$ cat config.mk
export PLATFORM = asap7
export DESIGN_NAME = aes_core_arbiter_flat
export DESIGN_NICKNAME = d
export VERILOG_FILES = /design/src/rtl/aes_core_arbiter_if.sv /design/src/rtl/aes_core_arbiter.sv /design/src/flat_wrapper.sv
export SDC_FILE = /design/constraint.sdc
export NUM_CORES = 1
export LEC_CHECK = 0
export ABC_AREA = 1
export BUFFER_PORTS_ARGS = -buffer_cell BUFx2_ASAP7_75t_R
export CAP_MARGIN = 40
export CELL_PAD_IN_SITES_DETAIL_PLACEMENT = 2
export CELL_PAD_IN_SITES_GLOBAL_PLACEMENT = 2
export CORE_MARGIN = 1.5
export CORE_UTILIZATION = 28
export CORNER = TC
export CTS_CLUSTER_SIZE = 24
export DETAILED_ROUTE_END_ITERATION = 6
export PLACE_DENSITY_LB_ADDON = 0.1
export SYNTH_ARGS = -nofsm -noshare
export SYNTH_HDL_FRONTEND = slang
export SYNTH_SLANG_ARGS = --single-unit
$ cat constraint.sdc
# times in ps, capacitances in fF
create_clock -name clk -period 250 [get_ports clk]
set_input_delay 25 -clock clk [delete_from_list [all_inputs] [get_ports clk]]
set_output_delay 25 -clock clk [all_outputs]
set_load 3 [all_outputs]
$ cat src/rtl/aes_core_arbiter_if.sv
`default_nettype none
// ============================================================================
//  Module      : aes_core_arbiter_if
//  Description : Bundles the signals around aes_core_arbiter:
//                - two requester channels (valid/ready, plaintext, key)
//                - one tagged response channel (valid/ready, id, data, err)
//                - the start/done handshake and data buses of the cipher core
//                Modports:
//                - slave  : the arbiter's view
//                - master : the surrounding system's view (requesters,
//                           response consumer and cipher core)
//  Revision    : 1.0 - initial release
// ============================================================================
interface aes_core_arbiter_if #(
  parameter int NB = 128
);
  logic          req0_valid;
  logic          req0_ready;
  logic [NB-1:0] req0_plain;
  logic [NB-1:0] req0_key;
  logic          req1_valid;
  logic          req1_ready;
  logic [NB-1:0] req1_plain;
  logic [NB-1:0] req1_key;
  logic          rsp_valid;
  logic          rsp_ready;
  logic          rsp_id;
  logic [NB-1:0] rsp_data;
  logic          rsp_err;
  logic          core_start;
  logic [NB-1:0] core_plain;
  logic [NB-1:0] core_key;
  logic          core_done;
  logic [NB-1:0] core_cipher;

  modport slave (
    input  req0_valid, req0_plain, req0_key,
    input  req1_valid, req1_plain, req1_key,
    output req0_ready, req1_ready,
    output rsp_valid, rsp_id, rsp_data, rsp_err,
    input  rsp_ready,
    output core_start, core_plain, core_key,
    input  core_done, core_cipher
  );

  modport master (
    output req0_valid, req0_plain, req0_key,
    output req1_valid, req1_plain, req1_key,
    input  req0_ready, req1_ready,
    input  rsp_valid, rsp_id, rsp_data, rsp_err,
    output rsp_ready,
    input  core_start, core_plain, core_key,
    output core_done, core_cipher
  );
endinterface
`default_nettype wire

$ cat src/rtl/aes_core_arbiter.sv
`default_nettype none
// ============================================================================
//  Module      : aes_core_arbiter
//  Description : Shares one AES cipher core between two requesters.
//                Round-robin arbitration, one block in flight, and a tagged
//                response channel carrying the ciphertext.
//  Ports       : clk  - clock, rising edge
//                rstn - asynchronous active-low reset
//                bus  - aes_core_arbiter_if.slave. Carries:
//                       - req0_* / req1_* requester channels
//                       - rsp_* response channel
//                       - core_* cipher core handshake
//  Options     : AES_ARB_TIMEOUT_EN - when defined, a TW-bit watchdog aborts
//                a stuck core after TIMEOUT cycles and returns rsp_err=1 with
//                rsp_data=0. When undefined, the core is waited on
//                indefinitely and rsp_err is tied low.
//  Revision    : 1.0 - initial release
// ============================================================================
module aes_core_arbiter #(
  parameter int NB      = 128,
  parameter int TIMEOUT = 31,
  parameter int TW      = 5
) (
  input  wire logic          clk,
  input  wire logic          rstn,
  aes_core_arbiter_if.slave  bus
);

  if (2**TW <= TIMEOUT) begin : g_cfg_check
    $error("aes_core_arbiter: TW too narrow to hold TIMEOUT");
  end

  typedef enum logic [2:0] {
    S_IDLE      = 3'd0,
    S_LAUNCH    = 3'd1,
    S_WAIT_LOW  = 3'd2,
    S_WAIT_DONE = 3'd3,
    S_RESP      = 3'd4
  } state_t;

  state_t        r_state;
  logic          r_last_grant;   // requester granted most recently
  logic          r_owner;        // requester owning the block in flight
  logic          r_core_start;
  logic [NB-1:0] r_core_plain;
  logic [NB-1:0] r_core_key;
  logic          r_rsp_valid;
  logic          r_rsp_id;
  logic [NB-1:0] r_rsp_data;

  logic          w_win0;
  logic          w_win1;
  logic          w_rdy0;
  logic          w_rdy1;

  // On a tie, the requester that was not granted last time wins.
  assign w_win0 = bus.req0_valid && (!bus.req1_valid ||  r_last_grant);
  assign w_win1 = bus.req1_valid && (!bus.req0_valid || !r_last_grant);

  // Accept only when the core reports idle, so a start pulse is never lost.
  assign w_rdy0 = (r_state == S_IDLE) && bus.core_done && w_win0;
  assign w_rdy1 = (r_state == S_IDLE) && bus.core_done && w_win1;

  assign bus.req0_ready = w_rdy0;
  assign bus.req1_ready = w_rdy1;
  assign bus.core_start = r_core_start;
  assign bus.core_plain = r_core_plain;
  assign bus.core_key   = r_core_key;
  assign bus.rsp_valid  = r_rsp_valid;
  assign bus.rsp_id     = r_rsp_id;
  assign bus.rsp_data   = r_rsp_data;

`ifdef AES_ARB_TIMEOUT_EN
  logic [TW-1:0] r_cnt;
  logic          r_rsp_err;
  logic          w_cnt_hit;

  // True on the cycle whose increment would make the counter reach TIMEOUT.
  assign w_cnt_hit   = (r_cnt == TW'(TIMEOUT - 1));
  assign bus.rsp_err = r_rsp_err;
`else
  assign bus.rsp_err = 1'b0;
`endif

  always_ff @(posedge clk or negedge rstn) begin
    if (!rstn) begin
      r_state      <= S_IDLE;
      r_last_grant <= 1'b1;
      r_owner      <= 1'b0;
      r_core_start <= 1'b0;
      r_core_plain <= '0;
      r_core_key   <= '0;
      r_rsp_valid  <= 1'b0;
      r_rsp_id     <= 1'b0;
      r_rsp_data   <= '0;
`ifdef AES_ARB_TIMEOUT_EN
      r_cnt        <= '0;
      r_rsp_err    <= 1'b0;
`endif
    end else begin
      r_core_start <= 1'b0;
      case (r_state)
        S_IDLE: begin
          if (w_rdy0 || w_rdy1) begin
            r_core_plain <= w_rdy1 ? bus.req1_plain : bus.req0_plain;
            r_core_key   <= w_rdy1 ? bus.req1_key   : bus.req0_key;
            r_owner      <= w_rdy1;
            r_last_grant <= w_rdy1;
            r_core_start <= 1'b1;
            r_state      <= S_LAUNCH;
          end
        end
        S_LAUNCH: begin
          r_state <= S_WAIT_LOW;
`ifdef AES_ARB_TIMEOUT_EN
          r_cnt   <= '0;
`endif
        end
        S_WAIT_LOW: begin
`ifdef AES_ARB_TIMEOUT_EN
          r_cnt <= r_cnt + 1'b1;
          if (w_cnt_hit) begin
            r_rsp_valid <= 1'b1;
            r_rsp_err   <= 1'b1;
            r_rsp_data  <= '0;
            r_rsp_id    <= r_owner;
            r_state     <= S_RESP;
          end else
`endif
          if (!bus.core_done) begin
            r_state <= S_WAIT_DONE;
          end
        end
        S_WAIT_DONE: begin
`ifdef AES_ARB_TIMEOUT_EN
          r_cnt <= r_cnt + 1'b1;
`endif
          // Completion takes priority over a watchdog hit on the same cycle.
          if (bus.core_done) begin
            r_rsp_valid <= 1'b1;
            r_rsp_data  <= bus.core_cipher;
            r_rsp_id    <= r_owner;
`ifdef AES_ARB_TIMEOUT_EN
            r_rsp_err   <= 1'b0;
`endif
            r_state     <= S_RESP;
          end
`ifdef AES_ARB_TIMEOUT_EN
          else if (w_cnt_hit) begin
            r_rsp_valid <= 1'b1;
            r_rsp_err   <= 1'b1;
            r_rsp_data  <= '0;
            r_rsp_id    <= r_owner;
            r_state     <= S_RESP;
          end
`endif
        end
        S_RESP: begin
          if (bus.rsp_ready) begin
            r_rsp_valid <= 1'b0;
            r_state     <= S_IDLE;
          end
        end
        default: r_state <= S_IDLE;
      endcase
    end
  end

endmodule
`default_nettype wire

$ cat src/flat_wrapper.sv
// flat-port wrapper written by rule: the top's interface ports become plain ports
module aes_core_arbiter_flat 
#(
  parameter int NB      = 128,
  parameter int TIMEOUT = 31,
  parameter int TW      = 5
)
  (clk, rstn, bus_req0_valid, bus_req0_plain, bus_req0_key, bus_req1_valid, bus_req1_plain, bus_req1_key, bus_req0_ready, bus_req1_ready, bus_rsp_valid, bus_rsp_id, bus_rsp_data, bus_rsp_err, bus_rsp_ready, bus_core_start, bus_core_plain, bus_core_key, bus_core_done, bus_core_cipher);
  aes_core_arbiter_if #(.NB(NB)) bus_i ();
  input  wire logic clk;
  input  wire logic rstn;
  input wire logic [$bits(bus_i.req0_valid)-1:0] bus_req0_valid;
  input wire logic [$bits(bus_i.req0_plain)-1:0] bus_req0_plain;
  input wire logic [$bits(bus_i.req0_key)-1:0] bus_req0_key;
  input wire logic [$bits(bus_i.req1_valid)-1:0] bus_req1_valid;
  input wire logic [$bits(bus_i.req1_plain)-1:0] bus_req1_plain;
  input wire logic [$bits(bus_i.req1_key)-1:0] bus_req1_key;
  output wire logic [$bits(bus_i.req0_ready)-1:0] bus_req0_ready;
  output wire logic [$bits(bus_i.req1_ready)-1:0] bus_req1_ready;
  output wire logic [$bits(bus_i.rsp_valid)-1:0] bus_rsp_valid;
  output wire logic [$bits(bus_i.rsp_id)-1:0] bus_rsp_id;
  output wire logic [$bits(bus_i.rsp_data)-1:0] bus_rsp_data;
  output wire logic [$bits(bus_i.rsp_err)-1:0] bus_rsp_err;
  input wire logic [$bits(bus_i.rsp_ready)-1:0] bus_rsp_ready;
  output wire logic [$bits(bus_i.core_start)-1:0] bus_core_start;
  output wire logic [$bits(bus_i.core_plain)-1:0] bus_core_plain;
  output wire logic [$bits(bus_i.core_key)-1:0] bus_core_key;
  input wire logic [$bits(bus_i.core_done)-1:0] bus_core_done;
  input wire logic [$bits(bus_i.core_cipher)-1:0] bus_core_cipher;
  assign bus_i.req0_valid = bus_req0_valid;
  assign bus_i.req0_plain = bus_req0_plain;
  assign bus_i.req0_key = bus_req0_key;
  assign bus_i.req1_valid = bus_req1_valid;
  assign bus_i.req1_plain = bus_req1_plain;
  assign bus_i.req1_key = bus_req1_key;
  assign bus_req0_ready = bus_i.req0_ready;
  assign bus_req1_ready = bus_i.req1_ready;
  assign bus_rsp_valid = bus_i.rsp_valid;
  assign bus_rsp_id = bus_i.rsp_id;
  assign bus_rsp_data = bus_i.rsp_data;
  assign bus_rsp_err = bus_i.rsp_err;
  assign bus_i.rsp_ready = bus_rsp_ready;
  assign bus_core_start = bus_i.core_start;
  assign bus_core_plain = bus_i.core_plain;
  assign bus_core_key = bus_i.core_key;
  assign bus_i.core_done = bus_core_done;
  assign bus_i.core_cipher = bus_core_cipher;
  aes_core_arbiter #(.NB(NB), .TIMEOUT(TIMEOUT), .TW(TW)) u_core (.clk(clk), .rstn(rstn), .bus(bus_i));
endmodule
After elaboration in Yosys (flattened, before gate mapping). Index checks and enable logic that the tools add are counted.

Bits of input ports: 646. Output and inout port bits: 390. Bits in registers: 392. Word-level logic and storage cells: 46.

Reductions and logical operators: 17. Equality and inequality tests: 8. Muxes and demuxes: 12.

Operators by type and width (number): $mux W128 (2); $pmux W3 S5 (1); $mux W3 (4); $ne A2 B2 Y1 const B (4); $eq A3 B2 Y1 const B (2); $logic_and A1 B1 Y1 (5); $mux W1 (4); $reduce_and A2 Y1 (2); $reduce_and A4 Y1 (1); $eq A3 B1 Y1 const B (1); $eq A3 B3 Y1 const B (1); $logic_not A1 Y1 (3); $logic_not A3 Y1 (1); $logic_or A1 B1 Y1 (3); $reduce_and A3 Y1 (1); $pmux W1 S2 (1); $reduce_bool A2 Y1 (1).

Logic depth before layout (Yosys ltp). Gate-level depths: netlist of run 1.

Depth after elaboration: 7. Depth in mapped cells: 10. Gate-level depth less buffers: 8.

Worst setup path after synthesis of run 1. OpenSTA, ideal clock, no wires.

Path type: reg-to-reg. Start: register u_core.r_state[1]. End: register u_core.r_core_plain[22] (netlist: u_core.bus.core_plain[22]). Library setup time: 22.8 ps. Clock period less this slack: 275.5 ps. Stages on the path, launching flop included: 9. Data required time: 227.2 ps. Arrival time: 252.8 ps. Buffers on the path: 3. Slack: -25.5 ps. Path through: DFFASRHQNx1 NAND2x2 NOR3x2 AND3x4 BUFx12f BUFx12f BUFx4f AND2x2 OAI21x1.

Cells in the longest elaborated chain, start to end: 5. Elaborated cells on any way between the ends: 7. Classes of those cells: 1 x mux; 6 x reduce/logical.

Ends and longest elaborated chain: start: declaration (RTL line aes_core_arbiter.sv:41) `state_t r_state;`; start signal: assignment (RTL line aes_core_arbiter.sv:87) `r_state <= S_IDLE;`; start signal: assignment (RTL line aes_core_arbiter.sv:110) `r_state <= S_LAUNCH;`; start signal: assignment (RTL line aes_core_arbiter.sv:114) `r_state <= S_WAIT_LOW;`; $logic_not A3 Y1 (*) (RTL line aes_core_arbiter.sv:61, aes_core_arbiter.sv:62, aes_core_arbiter.sv:102); $logic_and A1 B1 Y1 (RTL line aes_core_arbiter.sv:61, aes_core_arbiter.sv:62); $logic_and A1 B1 Y1 (on tied branches) (RTL line aes_core_arbiter.sv:61, aes_core_arbiter.sv:62); $logic_or A1 B1 Y1 (RTL line aes_core_arbiter.sv:104) `if (w_rdy0 || w_rdy1) begin`; $reduce_and A2 Y1 (no source line); end signal: assignment (RTL line aes_core_arbiter.sv:105) `r_core_plain <= w_rdy1 ? bus.req1_plain : bus.req0_plain;`; end: declaration (RTL line aes_core_arbiter.sv:45) `logic [NB-1:0] r_core_plain;`.

Every way passes the cells marked *; elsewhere a longest branch is shown, timed or not. A chain may end at the register's enable or synchronous reset.

Worst setup path in the final report of run 1.
Start: register u_core.r_state[1]. End: register u_core.r_core_key[118] (netlist: u_core.bus.core_key[118]).

Cells in the longest elaborated chain, start to end: 5. Elaborated cells on any way between the ends: 7. Classes of those cells: 1 x mux; 6 x reduce/logical.

Ends and longest elaborated chain: $logic_not A3 Y1 (*) (RTL line aes_core_arbiter.sv:61, aes_core_arbiter.sv:62, aes_core_arbiter.sv:102); $logic_and A1 B1 Y1 (RTL line aes_core_arbiter.sv:61, aes_core_arbiter.sv:62); $logic_and A1 B1 Y1 (on tied branches) (RTL line aes_core_arbiter.sv:61, aes_core_arbiter.sv:62); $logic_or A1 B1 Y1 (RTL line aes_core_arbiter.sv:104); $reduce_and A2 Y1 (no source line); end signal: assignment (RTL line aes_core_arbiter.sv:106) `r_core_key <= w_rdy1 ? bus.req1_key : bus.req0_key;`; end: declaration (RTL line aes_core_arbiter.sv:46) `logic [NB-1:0] r_core_key;`.

Marks and branches as above.

==> results of run 1 <==
critical path, delay by kind of cell (launching register included):
kind	cells	cell delay [ps]
buf+inv	6	125
compound gates	1	14
flops	1	72
simple gates	4	92
cell usage after synthesis:
cell         number
OR3x1             1
BUFx2            51
AND2x4           40
BUFx12f          25
NOR2x1            4
NOR3x2            1
AO31x2            1
BUFx4f           11
TIEHIx1           1
BUFx3            47
OR2x2             1
NAND2x1         259
OAI21x1         517
AND3x1          130
INVx2             2
NAND3x1           2
INVx1           651
AND2x2          221
BUFx6f           23
INVx5             1
AO21x1          132
NAND2x2           1
AND3x4            1
DFFASRHQNx1     392
TIELOx1           1
cells in the final DEF, fill, tap and decap left out, types with 2 or more instances in the layout:
| cell type | synthesis | layout |
|---|---|---|
| BUFx12f | 25 | 103 |
| AND3x1 | 130 | 130 |
| NAND2x1 | 259 | 257 |
| OAI21x1 | 517 | 517 |
| BUFx24 | 0 | 5 |
| INVx1 | 651 | 650 |
| BUFx4 | 0 | 7 |
| BUFx4f | 11 | 9 |
| AO21x1 | 132 | 132 |
| INVx4 | 0 | 2 |
| NAND3x1 | 2 | 2 |
| TIEHIx1 | 1 | 392 |
| NOR2x2 | 0 | 2 |
| BUFx2 | 51 | 2968 |
| AND2x2 | 221 | 199 |
| INVx3 | 0 | 2 |
| INVx2 | 2 | 2 |
| BUFx16f | 0 | 32 |
| BUFx3 | 47 | 92 |
| NOR2x1 | 4 | 2 |
| BUFx6f | 23 | 59 |
| DFFASRHQNx1 | 392 | 392 |
| INVx8 | 0 | 2 |
| BUFx8 | 0 | 15 |
| AND2x4 | 40 | 62 |
| NAND2x2 | 1 | 3 |
| BUFx10 | 0 | 6 |
power by group through the flow:
stage / Sequential (mW) / Clock (mW) / Combinational (mW)
after floorplan: 3.32 / 0 / 3.95
after global placement: 3.33 / 0 / 5.78
after detailed placement: 3.35 / 0 / 5.78
after global routing: 3.49 / 1.72 / 7.64
final: 3.47 / 1.68 / 7.41
after CTS: 3.30 / 1.67 / 6.45
worst paths after layout:
kind | cells after the start | start | slack [ps] | end
min reg2reg | 2 | u_core.bus.rsp_data[101] | 70 | u_core.bus.rsp_data[101]
max reg2reg | 11 | u_core.r_state[1] | -92 | u_core.bus.core_key[118]
max | 11 | u_core.r_state[1] | -92 | u_core.bus.core_key[118]
min | 5 | bus_req0_key[58] | -20 | u_core.bus.core_key[58]
min in group asynchronous | 5 | rstn | 16 | u_core.bus.core_plain[104]
max in group asynchronous | 6 | rstn | 50 | u_core.bus.core_key[52]
timing repair:
| action | 4_1_cts | 5_1_grt |
|---|---|---|
| hold endpoints to repair | 780 | 384 |
| endpoints found under the setup margin | 405 | 419 |
| pin swaps | 4 | 3 |
| setup buffers | 32 | 54 |
| hold buffers | 872 | 1062 |
| cloned | 37 | 34 |
| resized for setup | 163 | 145 |
through the flow:
step	hold slack [ps]	setup TNS [ps]
after CTS	-58.78	-15577
final	-20.41	-21319
after global routing	-27.95	-25648
after floorplan	-1.668	-5685
after detailed placement	31.47	-10667
after global placement	31.07	-9933
kinds of logic (layout without fill, tap and decap cells):
kind of cell | count (synthesis) | count (layout) | share of synthesized area
AO/OA/AOI/OAI | 650 | 650 | 0.2190
other | 2 | 393 | 0.0002658
buffers and inverters | 811 | 3958 | 0.1450
flip-flops | 392 | 392 | 0.4514
AND/OR/NAND/NOR | 661 | 661 | 0.1843
state kept, by name (all words and copies together), names as in the netlist:
name,flops
u_core.bus.core_key,128
u_core.bus.core_plain,128
u_core.bus.core_start,1
u_core.bus.rsp_data,128
u_core.bus.rsp_id,1
u_core.bus.rsp_valid,1
u_core.r_last_grant,1
u_core.r_owner,1
u_core.r_state,3
per-layer routing:
layer | track usage | vias to the layer above | share of wire
M3 | 0.2541 | 3562 | 0.49
M5 | 0.05897 | 22 | 0.072
M6 | 0 | 14 | 0.00076
M4 | 0.07674 | 812 | 0.13
M1 | - | 14183 | -
M2 | 0.2518 | 23256 | 0.30
M7 | 0 | - | 0.0013
layout make-up:
type	instances	area, sq um
Inverter	654	29.13
Tap cell	316	9.215
Multi-Input combinational cell	1311	134.3
Timing Repair Buffer	3254	267.4
Fill cell	8796	547.1
Clock inverter	5	0.4811
Sequential cell	392	148.6
Tie cell	393	17.19
Clock buffer	42	10.76
Timing Repair inverter	3	0.5978
==> results_dict.tcl, run 1 <==
set metrics [dict create \
    yosysWarnings 1 \
    hold_viol 134 \
    ys_seq_elements 392 \
    drcViolationCount 0 \
    wire_per_inst_um 3.532 \
    p_leak_nw 556.9 \
    synth_area_sq_um 329.2 \
    slew_headroom 0.3405 \
    seqPwrFrac 0.276 \
    gr-total-overflow 0 \
    crit_type "flop to flop" \
    timing.final.crit_share 1.370 \
    p_sw_mw 5.576 \
    p_sw_frac 0.4440 \
    synth_top_area_frac 0.4514 \
    tightest_slew_ps 211.0 \
    fin_hold_ws_ps -20.41 \
    drive_gt1_frac 0.5910 \
    rsz0062_at_grt "yes" \
    slowest_stage "DFFASRHQNx1" \
    fmax_mhz 2920 \
    crit_top_cell "BUFx12f" \
    cp_max_fo 8 \
    routabilityCongestion 0.5880 \
    drt-vias-per-instance 6.570 \
    dr_total_vias 41849 \
    drt_iter0_markers 628 \
    placed_cells 4233 \
    num_rows 126 \
    clk_root_buffer_cell "BUFx8" \
    wl_m2_um 6858 \
    core-area_sq_um 1165 \
    start_util 0.2826 \
    synth_top_area_cell "DFFASRHQNx1" \
    dr.pass1.iters 4 \
    grt_max_degree 84 \
    finalPower_mw 12.56 \
    syn_area_per_cell_sq_um 0.1308 \
    power_density_nw_per_um2 20330 \
    dp_hpwl_um 11030 \
    fp.dieH_um 37.29 \
    dp_slack_ps -41.25 \
    syn_to_final_growth_pct 87.62 \
    stdcell_area_sq_um 617.6 \
    wl_m4_um 2963 \
    placed_area_sq_um 430.1 \
    cts_buffers 27 \
    wl_um 22500 \
    yosysSeqAreaShare 0.4514 \
    layout.nets 6682 \
    ys_types 25 \
    clk-insertion-delay-late_ps 103 \
    grt_pass1_vias 32399 \
    crit_path_end_kind "flop" \
    violations "negative hold slack, negative setup slack" \
    slowest_delay_ps 72 \
    ant_nets 0 \
    p_int_mw 6.982 \
    antenna_cells 0 \
    finalCriticalPeriod_ps 342.5 \
    critPathArrivalTime_ps 421 \
    die_w_um 37.29 \
    required_ps 328 \
    maxSlewViolCount 0 \
    p_clk_frac 0.134 \
    ir_drop_mv 7.731 \
    cts.sinks 392 \
    io_buffer_count 1034 \
    netlist_instances 2516 \
    pwr-share-comb 0.590 \
    critPathLaunchType "flop" \
    maxCapViolCount 0 \
    grtUsageTotal 0.1301 \
    wl_m3_um 11010 \
    path_cells "NAND2x2 -> NOR3x2 -> AND3x4 -> BUFx3 -> BUFx6f -> BUFx12f -> BUFx12f -> BUFx6f -> BUFx12f -> AND2x2 -> OAI21x1" \
    post-route-util 0.5303 \
    grt_pass1_wl_um 21690 \
    dieArea_sq_um 1390 \
    min_path_type "input port to flop" \
    num_io_pins 1036 \
    skew_ps 12.24 \
    cts_max_path_buffers 3 \
    timing.final.ws_setup_ps -92.48 \
    clkTransAtPathRegs_ps 20 \
    cts_tree "built" \
    status "finished, violations left" \
    htree_levels 1 \
    setup_viol 413 \
    fin_cells 6370 \
    synth_area_leaders "DFFASRHQNx1 45%, OAI21x1 18%, INVx1 8.7%" \
]
Power figures use the tool's default switching activity.
==> run 2, diff against run 1 <==
Settings changed: ABC_AREA 1 to unset.
==> run 2 against run 1 <==
Compared with the run above:
- the flow still finishes with violations (negative hold slack, negative setup slack)
- sequential share of layout area is 1.8 points higher
- global-route usage is 0.80 points higher
- final cell count is 7.8% lower
- design area is 7.0% lower
- routed wire length is 5.4% lower
- non-clock buffer count is 213 lower
- flip-flop and latch count stayed put
- utilization is 1.5 points lower
- synthesized cell count is 8.5% lower
- first-iteration DRC count is 4.9% higher
- sequential power is 8.4% higher
- critical endpoint is now u_core.bus.core_key[126]
- largest power group unchanged
==> results_dict.tcl, run 2 <==
set metrics [dict create \
    wire_per_inst_um 3.624 \
    drt-vias-per-instance 7.007 \
    finalCriticalPeriod_ps 315.1 \
    grt_pass1_vias 32610 \
    fmax_mhz 3173 \
    hold_viol 21 \
    timing.final.crit_share 1.261 \
    grtUsageTotal 0.1381 \
    crit_buf_inv 6 \
    htree_levels 1 \
    ant_nets 0 \
    maxSlewViolCount 0 \
    timing.final.ws_setup_ps -65.13 \
    stdcell_area_sq_um 574.1 \
    synth_top_area_frac 0.4713 \
    grt_max_degree 141 \
    core-area_sq_um 1114 \
    yosysSeqAreaShare 0.4713 \
    ys_async_sr_fraction 1.000 \
    crit_top_cell "BUFx6f" \
    cts_buffers 25 \
    path_cells "AND4x2 -> BUFx6f -> BUFx3 -> BUFx6f -> NAND2x2 -> BUFx6f -> BUFx12f -> BUFx12f -> AOI221x1" \
    yosysMostFrequentCell "INVx1" \
    ys_types 25 \
    dieArea_sq_um 1336 \
    cts_max_path_buffers 3 \
    ys_seq_elements 392 \
    synth_area_sq_um 315.3 \
    crit_type "flop to flop" \
    wl_um 21290 \
    cts.sinks 392 \
    tightest_slew_ps 251.7 \
    cp_top_family "buffers and inverters" \
    cp_max_fo 8 \
    routabilityCongestion 0.6009 \
    fin_hold_ws_ps -4.722 \
    syn_area_per_cell_sq_um 0.1369 \
    slew_headroom 0.2135 \
    num_rows 123 \
    critPathLaunchType "flop" \
    io_buffer_count 1034 \
    clk_root_buffer_cell "BUFx8" \
    maxCapViolCount 0 \
    skew_ps 7.523 \
    drcViolationCount 0 \
    post-route-util 0.5155 \
    crit_path_end_kind "flop" \
    status "finished, violations left" \
    slowest_stage "DFFASRHQNx1" \
    p_leak_nw 452.1 \
    critPathArrivalTime_ps 392 \
    placed_area_sq_um 413.9 \
    drt_iter0_markers 659 \
    dr.pass1.iters 5 \
    dr_total_vias 41159 \
    clkTransAtPathRegs_ps 24 \
    grt_pass1_wl_um 22400 \
    yosysWarnings 1 \
    synth_area_leaders "DFFASRHQNx1 47%, AOI221x1 17%, INVx1 13%" \
    violations "negative hold slack, negative setup slack" \
    min_path_type "input port to flop" \
    gr-total-overflow 0 \
    synth_top_area_cell "DFFASRHQNx1" \
    layout.nets 6196 \
    dp_hpwl_um 11670 \
    setup_viol 320 \
    clk-insertion-delay-late_ps 99 \
    synth_common_cells "908 x INVx1, 392 x DFFASRHQNx1, 256 x AOI221x1" \
    rsz0062_at_grt "yes" \
    die_w_um 36.56 \
    power_density_nw_per_um2 19940 \
    slowest_delay_ps 61 \
    num_io_pins 1036 \
    required_ps 327 \
    layout_common_cells "2,816 x BUFx2, 893 x INVx1, 392 x DFFASRHQNx1, 392 x TIEHIx1, 256 x AOI221x1" \
    cts_tree "built" \
    finalPower_mw 11.45 \
    ir_drop_mv 5.933 \
    mostFrequentLayoutCell "BUFx2" \
    fp.dieH_um 36.56 \
    antenna_cells 0 \
    ys.flop_type "DFFASRHQNx1" \
    netlist_instances 2303 \
    drive_gt1_frac 0.5586 \
    start_util 0.2831 \
    syn_to_final_growth_pct 82.10 \
    dp_slack_ps -21.90 \
]
==> run 2: cell types whose count changed after synthesis, sizes merged, moves of 14 or more <==
| cell | previous run | this run |
|---|---|---|
| OAI21 | 517 | 0 |
| AND2 | 261 | 1 |
| NAND2 | 260 | 2 |
| AOI221 | 0 | 256 |
| INV | 654 | 908 |
| AND4 | 0 | 244 |
| AND3 | 131 | 0 |
| AND5 | 0 | 128 |
| BUF | 157 | 212 |
| AOI21 | 0 | 14 |
==> run 2: power by group <==
group	total, mW	internal [mW]	switching (mW)
clock network	1.56	0.823	0.737
logic	6.13	2.59	3.54
registers	3.76	3.13	0.633
total	11.4	6.54	4.91
==> run 2: kinds of logic (layout without fill, tap and decap cells) <==
kind of cell	count (synthesis)	in the layout	synth area share
other cells	2	393	0.0002775
flops	392	392	0.4713
simple gates	382	382	0.1297
compound gates	407	407	0.2094
buf+inv	1120	3992	0.1893
==> run 2: what timing repair did <==
action                     CTS  global route
setup endpoints to repair  265           422
hold buffers               808           980
gates cloned                15            15
hold endpoints to repair   706           387
resized for setup          111           115
pin swaps                    4            15
setup buffers               12            50
==> run 2: metrics by stage <==
step,cells,TNS (ps)
3_3_place_gp,3960,-3962
6_report,5874,-12015
3_5_place_dp,3960,-3703
4_1_cts,4838,-6196
2_1_floorplan,2694,-5572
5_1_grt,5874,-14491
==> run 2: final timing paths <==
| kind | depth (start not counted) | start | end | slack (ps) |
|---|---|---|---|---|
| max | 9 | u_core.r_state[2] | u_core.bus.core_key[126] | -65 |
| min | 6 | bus_req1_plain[74] | u_core.bus.core_plain[74] | -5 |
| max reg2reg | 9 | u_core.r_state[2] | u_core.bus.core_key[126] | -65 |
| min reg2reg | 1 | u_core.bus.core_plain[116] | u_core.bus.core_plain[116] | 61 |
| max in group asynchronous | 6 | rstn | u_core.bus.core_key[7] | 55 |
| min in group asynchronous | 5 | rstn | u_core.bus.rsp_id | 13 |
==> run 2: layout make-up <==
cell class	count	area, sq um
Clock buffer	40	9.885
Clock inverter	3	0.3062
Fill cell	8359	539.6
Inverter	908	40.02
Multi-Input combinational cell	789	107.1
Sequential cell	392	148.6
Tap cell	308	8.981
Tie cell	393	17.19
Timing Repair Buffer	3041	242.0
==> run 2: routing by layer <==
layer	global-route usage	up-vias	routed length, um
M1	-	13702	-
M2	0.2670	22965	6562
M3	0.2801	3620	10650
M4	0.07946	862	2772
M5	0.05205	6	1280
M6	0	4	3
M7	0	-	12
==> run 2: tightest hold or removal path, delay by kind of cell <==
kind / cells / cell delay (ps)
compound gates: 1 / 15
buf+inv: 5 / 75
